**src/rtl/spi_cmd_sequencer.sv**
```systemverilog
// ---------------------------------------------------------------------------
// spi_cmd_sequencer
//
// Command front-end for an SPI controller. Software queues transactions
// (chip select, length, CPOL/CPHA, TX word) through a valid/ready stream.
// The sequencer issues each one to the controller as a single start request
// and returns the received word through a second valid/ready stream.
//
// Ports
//   clk, rst                 system clock, asynchronous active-high reset
//   cmd_valid/cmd_ready      command stream handshake (ready = FIFO not full)
//   cmd_cs/len/cpol/cpha     per-transaction controller configuration
//   cmd_data                 TX word, left-aligned (first byte = [31:24])
//   rsp_valid/rsp_ready      response stream handshake
//   rsp_data/len/err         RX word (right-aligned), its length, abort flag
//   spi_scom                 start request to the controller
//   spi_cpol/cpha/len/cs/dtx registered configuration to the controller
//   spi_busy, spi_rx         controller BUSY and received word
//   idle                     nothing executing and nothing queued
//
// Optional feature (compile-time macro SPI_SEQ_TIMEOUT_EN):
//   adds a 16-bit watchdog. A start that is not acknowledged by spi_busy
//   within 16 cycles, or a transfer with spi_busy high for more than
//   TIMEOUT_CYCLES cycles, is aborted and answered with rsp_err=1 and
//   rsp_data=0. Without the macro there is no watchdog and rsp_err is 0.
// ---------------------------------------------------------------------------
module spi_cmd_sequencer #(
    parameter int CMD_DEPTH      = 4,
    parameter int RSP_DEPTH      = 4,
    parameter int CS_W           = 8,
    parameter int TIMEOUT_CYCLES = 1024
) (
    input  logic            clk,
    input  logic            rst,
    input  logic            cmd_valid,
    output logic            cmd_ready,
    input  logic [CS_W-1:0] cmd_cs,
    input  logic [1:0]      cmd_len,
    input  logic            cmd_cpol,
    input  logic            cmd_cpha,
    input  logic [31:0]     cmd_data,
    output logic            rsp_valid,
    input  logic            rsp_ready,
    output logic [31:0]     rsp_data,
    output logic [1:0]      rsp_len,
    output logic            rsp_err,
    output logic            spi_scom,
    output logic            spi_cpol,
    output logic            spi_cpha,
    output logic [1:0]      spi_len,
    output logic [CS_W-1:0] spi_cs,
    output logic [31:0]     spi_dtx,
    input  logic            spi_busy,
    input  logic [31:0]     spi_rx,
    output logic            idle
);

    localparam int CMD_AW = $clog2(CMD_DEPTH);
    localparam int RSP_AW = $clog2(RSP_DEPTH);
    localparam int CMD_W  = CS_W + 36;
`ifdef SPI_SEQ_TIMEOUT_EN
    localparam int RSP_W  = 35;
`else
    localparam int RSP_W  = 34;
`endif
    localparam logic [CMD_AW:0] CMD_PTR_ONE = 1;
    localparam logic [RSP_AW:0] RSP_PTR_ONE = 1;

    // Reject parameter values the pointer arithmetic and watchdog cannot support.
    if (CMD_DEPTH < 2 || (CMD_DEPTH & (CMD_DEPTH - 1)) != 0) begin : g_bad_cmd_depth
        $error("spi_cmd_sequencer: CMD_DEPTH must be a power of 2 and >= 2");
    end
    if (RSP_DEPTH < 2 || (RSP_DEPTH & (RSP_DEPTH - 1)) != 0) begin : g_bad_rsp_depth
        $error("spi_cmd_sequencer: RSP_DEPTH must be a power of 2 and >= 2");
    end
    if (TIMEOUT_CYCLES < 1 || TIMEOUT_CYCLES > 65535) begin : g_bad_timeout
        $error("spi_cmd_sequencer: TIMEOUT_CYCLES must fit a 16-bit counter");
    end

    typedef enum logic [2:0] {
        S_IDLE,
        S_LOAD,
        S_START,
        S_WAIT_DONE,
        S_CAPTURE
    } state_t;

    state_t state;

    // ---------------- command FIFO ----------------
    logic [CMD_W-1:0] cmd_mem [CMD_DEPTH];
    logic [CMD_AW:0]  cmd_wr_ptr, cmd_rd_ptr;
    logic             cmd_empty, cmd_full, cmd_push, cmd_pop;
    logic [CMD_W-1:0] cmd_head;

    // The extra pointer bit separates full (wrap bits differ) from empty.
    assign cmd_empty = (cmd_wr_ptr == cmd_rd_ptr);
    assign cmd_full  = (cmd_wr_ptr[CMD_AW] != cmd_rd_ptr[CMD_AW]) &&
                       (cmd_wr_ptr[CMD_AW-1:0] == cmd_rd_ptr[CMD_AW-1:0]);
    assign cmd_ready = ~cmd_full;
    assign cmd_push  = cmd_valid & ~cmd_full;
    assign cmd_pop   = (state == S_LOAD);
    assign cmd_head  = cmd_mem[cmd_rd_ptr[CMD_AW-1:0]];

    always_ff @(posedge clk) begin
        if (cmd_push) begin
            cmd_mem[cmd_wr_ptr[CMD_AW-1:0]] <= {cmd_cs, cmd_len, cmd_cpol, cmd_cpha, cmd_data};
        end
    end

    always_ff @(posedge clk or posedge rst) begin
        if (rst) begin
            cmd_wr_ptr <= '0;
            cmd_rd_ptr <= '0;
        end else begin
            if (cmd_push) cmd_wr_ptr <= cmd_wr_ptr + CMD_PTR_ONE;
            if (cmd_pop)  cmd_rd_ptr <= cmd_rd_ptr + CMD_PTR_ONE;
        end
    end

    // ---------------- response FIFO ----------------
    logic [RSP_W-1:0] rsp_mem [RSP_DEPTH];
    logic [RSP_AW:0]  rsp_wr_ptr, rsp_rd_ptr;
    logic             rsp_empty, rsp_full, rsp_push, rsp_pop;
    logic [RSP_W-1:0] rsp_head, rsp_wdata;
    logic             abort;

    assign rsp_empty = (rsp_wr_ptr == rsp_rd_ptr);
    assign rsp_full  = (rsp_wr_ptr[RSP_AW] != rsp_rd_ptr[RSP_AW]) &&
                       (rsp_wr_ptr[RSP_AW-1:0] == rsp_rd_ptr[RSP_AW-1:0]);
    assign rsp_valid = ~rsp_empty;
    assign rsp_pop   = rsp_valid & rsp_ready;
    assign rsp_push  = (state == S_CAPTURE) | abort;
    assign rsp_head  = rsp_mem[rsp_rd_ptr[RSP_AW-1:0]];

    // Outputs read as zero while empty so the storage never leaks stale data.
    assign rsp_data  = rsp_valid ? rsp_head[31:0]  : 32'd0;
    assign rsp_len   = rsp_valid ? rsp_head[33:32] : 2'd0;

`ifdef SPI_SEQ_TIMEOUT_EN
    assign rsp_wdata = {abort, spi_len, (abort ? 32'd0 : spi_rx)};
    assign rsp_err   = rsp_valid ? rsp_head[34] : 1'b0;
`else
    assign rsp_wdata = {spi_len, spi_rx};
    assign rsp_err   = 1'b0;
`endif

    always_ff @(posedge clk) begin
        if (rsp_push) begin
            rsp_mem[rsp_wr_ptr[RSP_AW-1:0]] <= rsp_wdata;
        end
    end

    // A push never meets a full FIFO: a transfer only starts with a free slot.
    always_ff @(posedge clk or posedge rst) begin
        if (rst) begin
            rsp_wr_ptr <= '0;
            rsp_rd_ptr <= '0;
        end else begin
            if (rsp_push) rsp_wr_ptr <= rsp_wr_ptr + RSP_PTR_ONE;
            if (rsp_pop)  rsp_rd_ptr <= rsp_rd_ptr + RSP_PTR_ONE;
        end
    end

    // ---------------- watchdog ----------------
`ifdef SPI_SEQ_TIMEOUT_EN
    localparam logic [15:0] BUSY_LIMIT = 16'(TIMEOUT_CYCLES);
    logic [15:0] wdog;

    // Counts cycles of an unacknowledged start, then cycles of spi_busy high;
    // it clears whenever neither of those is happening.
    always_ff @(posedge clk or posedge rst) begin
        if (rst) begin
            wdog <= '0;
        end else if (state == S_START && spi_scom && !spi_busy) begin
            wdog <= wdog + 16'd1;
        end else if (state == S_WAIT_DONE && spi_busy) begin
            wdog <= wdog + 16'd1;
        end else begin
            wdog <= '0;
        end
    end

    // Abort on the 16th unacknowledged start cycle, or once busy has been
    // high for more than the configured limit.
    always_comb begin
        abort = 1'b0;
        if (state == S_START && spi_scom && !spi_busy && wdog == 16'd15) abort = 1'b1;
        if (state == S_WAIT_DONE && spi_busy && wdog >= BUSY_LIMIT)      abort = 1'b1;
    end
`else
    assign abort = 1'b0;
`endif

    // ---------------- sequencer FSM ----------------
    // LOAD registers the configuration one cycle before START raises spi_scom,
    // so the controller always sees a settled setup when the start arrives.
    // The configuration is held until CAPTURE, where the chip select is
    // released.
    always_ff @(posedge clk or posedge rst) begin
        if (rst) begin
            state    <= S_IDLE;
            spi_scom <= 1'b0;
            spi_cpol <= 1'b0;
            spi_cpha <= 1'b0;
            spi_len  <= 2'd0;
            spi_dtx  <= 32'd0;
            spi_cs   <= '1;
        end else begin
            case (state)
                S_IDLE: begin
                    // No in-flight transfer here, so a free slot is simply !full.
                    if (!cmd_empty && !rsp_full) state <= S_LOAD;
                end
                S_LOAD: begin
                    {spi_cs, spi_len, spi_cpol, spi_cpha, spi_dtx} <= cmd_head;
                    state <= S_START;
                end
                S_START: begin
                    if (abort) begin
                        spi_scom <= 1'b0;
                        spi_cs   <= '1;
                        state    <= S_IDLE;
                    end else if (spi_scom && spi_busy) begin
                        spi_scom <= 1'b0;
                        state    <= S_WAIT_DONE;
                    end else begin
                        spi_scom <= 1'b1;
                    end
                end
                S_WAIT_DONE: begin
                    if (abort) begin
                        spi_cs <= '1;
                        state  <= S_IDLE;
                    end else if (!spi_busy) begin
                        state <= S_CAPTURE;
                    end
                end
                S_CAPTURE: begin
                    spi_cs <= '1;
                    state  <= S_IDLE;
                end
                default: begin
                    spi_scom <= 1'b0;
                    spi_cs   <= '1;
                    state    <= S_IDLE;
                end
            endcase
        end
    end

    assign idle = (state == S_IDLE) && cmd_empty;

endmodule
```
**config.mk**
```make
export PLATFORM = ihp-sg13g2
export DESIGN_NAME = spi_cmd_sequencer
export DESIGN_NICKNAME = d
export VERILOG_FILES = /design/src/rtl/spi_cmd_sequencer.sv
export SDC_FILE = /design/constraint.sdc
export NUM_CORES = 1
export LEC_CHECK = 0
export BUFFER_PORTS_ARGS = -buffer_cell sg13g2_buf_2
export CORE_MARGIN = 25
export CORE_UTILIZATION = 44
export DETAILED_ROUTE_END_ITERATION = 10
export PLACE_DENSITY = 0.62
export SLEW_MARGIN = 30
export SYNTH_ARGS = -nofsm -noshare
export SYNTH_HDL_FRONTEND = slang
export SYNTH_SLANG_ARGS = --single-unit
```
**constraint.sdc**
```tcl
create_clock -name clk -period 2.15 [get_ports clk]
set_clock_uncertainty 0.05 [all_clocks]
set_input_delay 0.43 -clock clk [delete_from_list [all_inputs] [get_ports clk]]
set_output_delay 0.43 -clock clk [all_outputs]
set_load 0.02 [all_outputs]
```
==> results of run 1 <==
## power groups by stage
stage | Clock [µW] | Combinational, µW | Sequential [µW]
2_1_floorplan | 0 | 6330 | 14700
3_3_place_gp | 0 | 8110 | 15000
3_5_place_dp | 0 | 8150 | 15000
4_1_cts | 5590 | 8210 | 15000
5_1_grt | 5850 | 8760 | 15200
6_report | 5510 | 8050 | 14900
## state kept, by name, summed over array words and instances (netlist names), 2 cells and up
register / flops
rsp_rd_ptr: 3
cmd_mem: 176
cmd_rd_ptr: 3
spi_dtx: 32
state: 3
rsp_wr_ptr: 3
cmd_wr_ptr: 3
rsp_mem: 136
spi_len: 2
spi_cs: 8
## logic make-up (layout without fill, tap and decap cells)
family,count (synthesis),in the layout,share of synthesized area
AOI/OAI and AO/OA,22,22,0.00667
xor gates and xnor gates,17,17,0.00824
buffers and inverters,89,348,0.0439
DFF,372,372,0.609
muxes,426,426,0.310
other,2,313,0.000485
and+or+nand+nor,69,69,0.0218
## area by class of cell
cell class / instances / share of cell area
Inverter: 15 / 0.00264
Multi-Input combinational cell: 534 / 0.291
Clock inverter: 1 / 0.000305
Timing Repair Buffer: 275 / 0.0658
Tie cell: 313 / 0.0636
Clock buffer: 57 / 0.0669
Sequential cell: 372 / 0.510
## cell usage after synthesis (all sizes together)
master | n | share of area
nand4 | 4 | 0.0015
nor3 | 4 | 0.0017
mux4 | 78 | 0.099
and2 | 38 | 0.012
tiehi | 1 | 0.00024
mux2 | 348 | 0.21
nand3b | 3 | 0.0013
and3 | 1 | 0.00042
o21ai | 12 | 0.0036
buf | 74 | 0.041
a21oi | 10 | 0.0030
nor2 | 2 | 0.00061
dfrbpq | 372 | 0.61
nor2b | 4 | 0.0012
nor4 | 1 | 0.00036
inv | 15 | 0.0032
tielo | 1 | 0.00024
xnor2 | 14 | 0.0068
nand3 | 6 | 0.0018
nand2 | 6 | 0.0015
xor2 | 3 | 0.0015
## metal layers
metal	up-vias	share of wire
Metal5	-	0
Metal4	0	0.0078
Metal3	46	0.45
Metal2	4032	0.54
Metal1	4865	-
## critical path: stages, from the launching register on
cell and delay (ns):
dfrbpq_1 0.29, buf_4 0.22, buf_1 0.22, mux4_1 0.29, and2_1 0.08, buf_2 0.09
## layout by cell type, fill, tap and decap left out, types with 2 or more instances in the layout
master,netlist,layout
a21oi_1,10,10
and2_1,38,38
buf_1,14,95
buf_16,8,48
buf_2,18,175
buf_4,23,5
buf_8,11,9
dfrbpq_1,372,372
inv_1,14,14
mux2_1,348,348
mux4_1,78,78
nand2_1,6,6
nand3_1,6,6
nand3b_1,3,3
nand4_1,4,4
nor2b_1,4,4
nor3_1,2,2
nor3_2,2,2
o21ai_1,12,12
tiehi,1,312
xnor2_1,14,14
xor2_1,3,3
## through the flow
stage	setup slack [ns]	hold WS [ns]	instances	util
after floorplan	0.410	0.216	1308	-
after global placement	0.366	0.230	1507	0.498
after detailed placement	0.338	0.232	1507	0.498
after CTS	0.0334	0.218	1565	0.534
after global routing	0.00313	0.213	1567	0.534
final	0.139	0.239	1567	0.534
## path summary, 6_finish.rpt
| path | endpoint | cells past startpoint |
|---|---|---|
| worst min-delay path | rsp_rd_ptr[2]$_DFFE_PP0P_ | 1 |
| worst max register to register | cmd_mem[2][6]$_DFFE_PP_ | 6 |
| worst min register to register | rsp_rd_ptr[2]$_DFFE_PP0P_ | 1 |
| worst max-delay path | rsp_data[15] | 5 |
| max in group asynchronous | spi_dtx[0]$_DFFE_PP0P_ | 4 |
| min in group asynchronous | cmd_rd_ptr[1]$_DFFE_PP0P_ | 3 |
## what timing repair did
| action | CTS | global route |
|---|---|---|
| pin swaps | 0 | 1 |
| setup buffers | 0 | 2 |
| endpoints found under the setup margin | 8 | 28 |
| cloned | 0 | 0 |
| resized for setup | 2 | 2 |
==> impl_metrics.yaml, run 1 <==
outcome:
  status: "finished, final reports clean"
clocking:
  htree_levels: 3
  cts_sinks: 372
  numCtsBuffers: 56
  hold_buffers: 0
  clkTransAtPathRegs_ns: 0.03
  cts_buffer_depth: 3
  cts_tree: "done"
  clkLatencyLatePin_ns: 0.33
  root_buffer: "buf_8"
route:
  wl_metal2_mm: 27.5
  wl_metal3_mm: 22.9
  wl_per_cell_um: 32.4
  dr.pass1.iters: 4
  ant_nets: 0
  vias: 8943
  vias_per_cell: 5.71
  wl_metal4_um: 394
  dr.first_iter.drc_count: 345
  drcViolationCount: 0
  wl_mm: 50.8
die:
  die_w_um: 311
  row_count: 68
  die_h_um: 311
  die_area_um2: 96600
  num_io_pins: 164
  coreArea_um2: 66900
  start_util: 0.448
  tap_cells: 0
place:
  dpl-instance-area_um2: 33300
  hpwlAfterDp_mm: 38.2
  place.gp.congestion: 0.502
  port_buffers: 162
min_path:
  worst_hold_path_type: "flip-flop to flip-flop"
  hp-start: "rsp_rd_ptr[2]$_DFFE_PP0P_"
yosys:
  seq_area_frac_synth: 0.609
  yosys_warnings: 1
  synth_area_um2: 29900
  syn_inst: 997
  synth_seq_cells: 372
  synth.avg_cell_area_um2: 30.0
  ys_types: 28
layout:
  drive_above_1_share: 0.154
  antenna_cells: 0
  final_area_um2: 35700
  nets: 1648
  regArea_um2: 18200
  area_growth_pct: 19.3
  multi_input_area_um2: 10400
  n_fill_cell: 3400
pwr:
  power_switching_uw: 6370
  switching_share: 0.224
  power_density_nw_per_um2: 797
  pwr-share-comb: 0.283
  power.leakage_uw: 2.22
  p_seq_frac: 0.524
  ir_drop_uv: 12500
  pwr-share-clk: 0.193
  p_int_uw: 22100
  fin_total_pwr_uw: 28500
worst_setup_path:
  arrival_ns: 1.53
  startpoint: "rsp_rd_ptr[0]$_DFFE_PP0P_"
  regToRegSetupSlack_ns: 0.37
  crit_required_ns: 1.67
  worstPathMaxFanout: 8
  r2r_start: "cmd_wr_ptr[0]$_DFFE_PP0P_"
  critical_path_class: "flip-flop to output pin"
  end_kind: "output pin"
  setup.worst_path.start_class: "flip-flop"
sta:
  finalSetupViolCount: 0
  rsz0062_at_grt: "no"
  hold_viol: 0
  tightest_slew_ns: 0.631
  drv_fanout: 0
  period_share: 0.936
  min_period_ns: 2.01
  slew_viol_final: 0
  slew_headroom: 0.748
  fmaxAchievable_mhz: 497
  finalSetupTns_ns: 0
grt:
  metal4_usage: 0.000784
  globalRoutemetal3Util: 0.113
  grt_pass1_wl_mm: 77.5
  track_usage: 0.0688
  grt_pass1_vias: 10229
  grtUsagemetal2: 0.166
  globalRouteOverflowTotal: 0
  top_usage_layer: "Metal2"
  grt_max_degree: 9
  antenna_found_initial: 0
run:
  drv_cap: 0
Power figures use the tool's default switching activity.
==> run 2: changes to the inputs <==
==> constraint.sdc (replaced) <==
create_clock -name clk -period 2.4 [get_ports clk]
set_clock_uncertainty 0.05 [all_clocks]
set_input_delay 0.48 -clock clk [delete_from_list [all_inputs] [get_ports clk]]
set_output_delay 0.48 -clock clk [all_outputs]
set_load 0.02 [all_outputs]
==> run 2 against run 1 <==
  * Critical path depth rose by 1
  * Wire length is 0.31% higher
  * Sequential share of layout area is 0.075 points higher
  * Worst hold slack got worse by 0.0019 ns
  * Register-to-register slack improved by 0.13 ns
  * Total power down 10%
  * Combinational power decreased by 11%
  * Core utilization fell by 0.079 points
  * Die area stayed put
==> impl_metrics.yaml, run 2 (synthesis results as in run 1) <==
outcome:
  status: "finished, final reports clean"
sta:
  slew_headroom: 0.774
  fin_ws_ns: 0.190
  period_share: 0.921
  min_period_ns: 2.21
  slew_viol_final: 0
  drv_fanout: 0
  tightest_slew_ns: 0.567
  hold_viol: 0
  rsz0062_at_grt: "no"
  finalSetupViolCount: 0
  finalSetupTns_ns: 0
  fmaxAchievable_mhz: 452
die:
  die_h_um: 311
  die_w_um: 311
  coreArea_um2: 66900
  row_count: 68
  num_io_pins: 164
  tap_cells: 0
  start_util: 0.448
  die_area_um2: 96600
worst_setup_path:
  arrival_ns: 1.68
  regToRegSetupSlack_ns: 0.50
  startpoint: "rsp_rd_ptr[1]$_DFFE_PP0P_"
  r2r_cells: 7
  crit_required_ns: 1.87
  worstPathMaxFanout: 8
  reg2reg_to: "cmd_mem[2][2]$_DFFE_PP_"
  end_kind: "output pin"
  crit_path_end: "rsp_data[7]"
  r2r_start: "cmd_rd_ptr[0]$_DFFE_PP0P_"
  critical_path_class: "flip-flop to output pin"
  setup.worst_path.start_class: "flip-flop"
layout:
  drive_above_1_share: 0.154
  fin_util: 0.533
  nets: 1642
  area_growth_pct: 19.2
  antenna_cells: 0
  mostFrequentLayoutCells: "dfrbpq_1, mux2_1, tiehi"
  final_common_cell: "dfrbpq_1"
  largest_reg_flops: 176
grt:
  grt_max_degree: 9
  grt_pass1_vias: 10283
  globalRouteOverflowTotal: 0
  grt_pass1_wl_mm: 77.3
  antenna_found_initial: 0
  track_usage: 0.0687
run:
  drv_cap: 0
place:
  place.gp.congestion: 0.496
  hpwlAfterDp_mm: 38.3
  dpl_worst_slack_ns: 0.423
  port_buffers: 162
route:
  ant_nets: 0
  dr.pass1.iters: 4
  drcViolationCount: 0
  dr.first_iter.drc_count: 308
  vias: 8941
  vias_per_cell: 5.73
  wl_mm: 51.0
  wl_per_cell_um: 32.6
clocking:
  htree_levels: 3
  clkLatencyLatePin_ns: 0.34
  numCtsBuffers: 56
  root_buffer: "buf_8"
  cts_sinks: 372
  cts_tree: "done"
  cts_buffer_depth: 3
  clkTransAtPathRegs_ns: 0.03
pwr:
  power_density_nw_per_um2: 715
  p_int_uw: 19800
  ir_drop_uv: 12400
  fin_total_pwr_uw: 25500
  p_seq_frac: 0.525
  power_switching_uw: 5710
  pwr-share-comb: 0.281
  switching_share: 0.224
  power.leakage_uw: 2.22
  pwr-share-clk: 0.194
min_path:
  worst_hold_path_type: "flip-flop to flip-flop"
==> run 2: cell count changes in the layout (fill, tap and decap cells not counted) <==
cell	delta
buf_1	-4
buf_2	-1
buf_4	-1
==> run 2: critical path, stage by stage, from the launching register on <==
cell and delay, ns:
dfrbpq_1 0.30, buf_1 0.23, buf_2 0.20, buf_1 0.24
mux4_1 0.19, and2_1 0.08, buf_2 0.09
==> run 2: power groups by stage <==
stage | clock network (µW) | logic (µW) | registers, µW
floorplan | 0 | 5670 | 13200
global placement | 0 | 7230 | 13500
detailed placement | 0 | 7250 | 13500
CTS | 5000 | 7320 | 13400
global route | 5230 | 7790 | 13600
finish | 4940 | 7160 | 13400
==> run 2: area by class of cell <==
| type | instances | area, µm² |
|---|---|---|
| timing repair buffer | 269 | 2300 |
| clock inverter | 1 | 10.9 |
| sequential | 372 | 18200 |
| multi-input combinational | 534 | 10400 |
| inverter | 15 | 94.3 |
| fill | 3399 | 31200 |
| tie | 313 | 2270 |
| clock buffer | 57 | 2390 |
==> run 2: worst min-delay path by stage <==
stage                                          from                        end  slack (ns)  cells past startpoint
after floorplan           cmd_wr_ptr[2]$_DFFE_PP0P_  cmd_wr_ptr[2]$_DFFE_PP0P_        0.22                      1
after global placement    cmd_wr_ptr[2]$_DFFE_PP0P_  cmd_wr_ptr[2]$_DFFE_PP0P_        0.23                      1
after detailed placement  cmd_wr_ptr[2]$_DFFE_PP0P_  cmd_wr_ptr[2]$_DFFE_PP0P_        0.23                      1
after CTS                 cmd_wr_ptr[2]$_DFFE_PP0P_  cmd_wr_ptr[2]$_DFFE_PP0P_        0.24                      1
after global routing      cmd_wr_ptr[2]$_DFFE_PP0P_  cmd_wr_ptr[2]$_DFFE_PP0P_        0.25                      1
final                     cmd_wr_ptr[2]$_DFFE_PP0P_  cmd_wr_ptr[2]$_DFFE_PP0P_        0.24                      1
==> run 2: metrics by stage <==
stage	hold slack (ns)	instances	cell area (µm²)
after floorplan	0.216	1308	32200
after global placement	0.227	1502	33300
after detailed placement	0.228	1502	33300
after CTS	0.240	1560	35700
after global routing	0.250	1561	35700
final	0.237	1561	35700
==> run 2: what timing repair did <==
item                       CTS  global route
setup buffers                0             1
setup endpoints to repair    0            33
gates resized for setup      0             1
hold buffers                 0             0
==> run 2: routing by layer <==
layer   up-vias  track usage  wire (µm)
Metal5        -            0          0
Metal4        0     0.000784        352
Metal3       26        0.115      23600
Metal2     4058        0.163      27000
Metal1     4857            -          -
==> run 3: changes to the inputs <==
--- a/config.mk
+++ b/config.mk
@@ -5,7 +5,7 @@
 export SDC_FILE = /design/constraint.sdc
 export NUM_CORES = 1
 export LEC_CHECK = 0
-export BUFFER_PORTS_ARGS = -buffer_cell sg13g2_buf_2
+export BUFFER_PORTS_ARGS = -buffer_cell sg13g2_buf_4
 export CORE_MARGIN = 25
 export CORE_UTILIZATION = 44
 export DETAILED_ROUTE_END_ITERATION = 10
==> constraint.sdc (replaced) <==
create_clock -name clk -period 2.6 [get_ports clk]
set_clock_uncertainty 0.05 [all_clocks]
set_input_delay 0.52 -clock clk [delete_from_list [all_inputs] [get_ports clk]]
set_output_delay 0.52 -clock clk [all_outputs]
set_load 0.02 [all_outputs]
==> run 3 against run 2 <==
  * Cell count down 0.19%
  * Global-route usage about the same
  * Register-to-register slack better by 0.23 ns
  * Sequential share of layout area down 1.2 points
  * Via count up 0.48%
  * Critical path type unchanged
==> impl_metrics.yaml, run 3 (synthesis results as in run 1) <==
layout:
  largest_reg_flops: 176
  nets: 1639
  n_fill_cell: 3370
  drive_above_1_share: 0.155
  antenna_cells: 0
  multi_input_area_um2: 10400
  regArea_um2: 18200
  final_common_cell: "dfrbpq_1"
  area_growth_pct: 22.1
  mostFrequentLayoutCells: "dfrbpq_1, mux2_1, tiehi"
worst_setup_path:
  r2r_start: "cmd_rd_ptr[1]$_DFFE_PP0P_"
  end_kind: "output pin"
  critical_path_class: "flip-flop to output pin"
  r2r_cells: 7
  arrival_ns: 1.67
  setup.worst_path.start_class: "flip-flop"
  crit_required_ns: 2.03
  regToRegSetupSlack_ns: 0.73
  worstPathMaxFanout: 8
  reg2reg_to: "cmd_mem[2][1]$_DFFE_PP_"
route:
  wl_metal2_mm: 27.6
  drcViolationCount: 0
  dr.first_iter.drc_count: 290
  ant_nets: 0
  dr.pass1.iters: 4
  wl_mm: 50.6
  wl_metal4_um: 238
  wl_per_cell_um: 32.5
  vias_per_cell: 5.77
  wl_metal3_mm: 22.8
  vias: 8984
sta:
  fmaxAchievable_mhz: 446
  slew_headroom: 0.691
  hold_viol: 0
  drv_fanout: 0
  tightest_slew_ns: 0.775
  period_share: 0.863
  finalSetupTns_ns: 0
  rsz0062_at_grt: "no"
  min_period_ns: 2.24
  finalSetupViolCount: 0
  slew_viol_final: 0
  fin_ws_ns: 0.357
die:
  die_h_um: 311
  num_io_pins: 164
  die_area_um2: 96600
  row_count: 68
  coreArea_um2: 66900
  die_w_um: 311
  tap_cells: 0
  start_util: 0.448
pwr:
  power_density_nw_per_um2: 655
  power.leakage_uw: 2.18
  ir_drop_uv: 7020
grt:
  antenna_found_initial: 0
  grt_pass1_wl_mm: 77.1
  track_usage: 0.0683
  globalRouteOverflowTotal: 0
  grt_pass1_vias: 10300
  grt_max_degree: 9
clocking:
  cts_setup_buffers: 0
  cts_tree: "done"
  cts_sinks: 372
  cts_resized: 0
  root_buffer: "buf_8"
  hold_buffers: 0
  clkTransAtPathRegs_ns: 0.03
  htree_levels: 3
  cts_buffer_depth: 3
  numCtsBuffers: 56
  clkLatencyLatePin_ns: 0.32
place:
  port_buffers: 162
  dpl_worst_slack_ns: 0.655
  hpwlAfterDp_mm: 38.6
  place.gp.congestion: 0.497
min_path:
  worst_hold_path_type: "flip-flop to flip-flop"
  whs_path_depth: 1
  hp-start: "rsp_rd_ptr[2]$_DFFE_PP0P_"
  min_to: "rsp_rd_ptr[2]$_DFFE_PP0P_"
run:
  drv_cap: 0
outcome:
  status: "finished, final reports clean"
## run 3: cell count changes in the layout (fill, tap and decap cells not counted)
cell,before,now
buf_8,9,10
buf_2,174,12
buf_1,91,86
buf_4,4,167
## run 3: worst max path at each step
stage | from | end | cells past startpoint
2_1_floorplan | rst | cmd_rd_ptr[0]$_DFFE_PP0P_ | 1
3_3_place_gp | cmd_rd_ptr[1]$_DFFE_PP0P_ | cmd_mem[2][1]$_DFFE_PP_ | 7
3_5_place_dp | cmd_valid | cmd_mem[2][1]$_DFFE_PP_ | 5
4_1_cts | rsp_rd_ptr[0]$_DFFE_PP0P_ | rsp_data[7] | 5
5_1_grt | rsp_rd_ptr[0]$_DFFE_PP0P_ | rsp_data[7] | 5
6_report | rsp_rd_ptr[0]$_DFFE_PP0P_ | rsp_data[7] | 5
## run 3: metrics by stage
| step | instance area (µm²) | hold slack (ns) | util | std cells | power (µW) |
|---|---|---|---|---|---|
| final | 36600 | 0.242 | 0.547 | 1558 | 23900 |
| after global routing | 36600 | 0.256 | 0.547 | 1558 | 25000 |
| after CTS | 36600 | 0.245 | 0.547 | 1558 | 24200 |
| after detailed placement | 34200 | 0.236 | 0.511 | 1500 | 19600 |
| after global placement | 34200 | 0.227 | 0.511 | 1500 | 19500 |
| after floorplan | 32200 | 0.216 | - | 1308 | 17400 |
## run 3: layout make-up
cell class                      instances  share of cell area
Clock buffer                           57              0.0654
Tie cell                              313              0.0621
Clock inverter                          1            0.000298
Inverter                               15             0.00258
Timing Repair Buffer                  266              0.0870
Multi-Input combinational cell        534               0.284
Sequential cell                       372               0.499
## run 3: layer usage
layer / vias up / part of all wire / GRT usage
Metal5: - / 0 / 0
Metal4: 0 / 0.0047 / 0.000610
Metal3: 24 / 0.45 / 0.113
Metal2: 4105 / 0.55 / 0.165
Metal1: 4855 / - / -
## run 3: critical path, stage by stage (launching register included)
cell,delay (ns)
dfrbpq_1,0.25
buf_2,0.20
buf_1,0.39
mux4_1,0.34
and2_1,0.09
buf_4,0.08
## run 3: where the power goes
group          total (µW)  internal [µW]  switching (µW)
clock                4530           2930            1600
combinational        7050           4360            2690
sequential          12400          11400             981
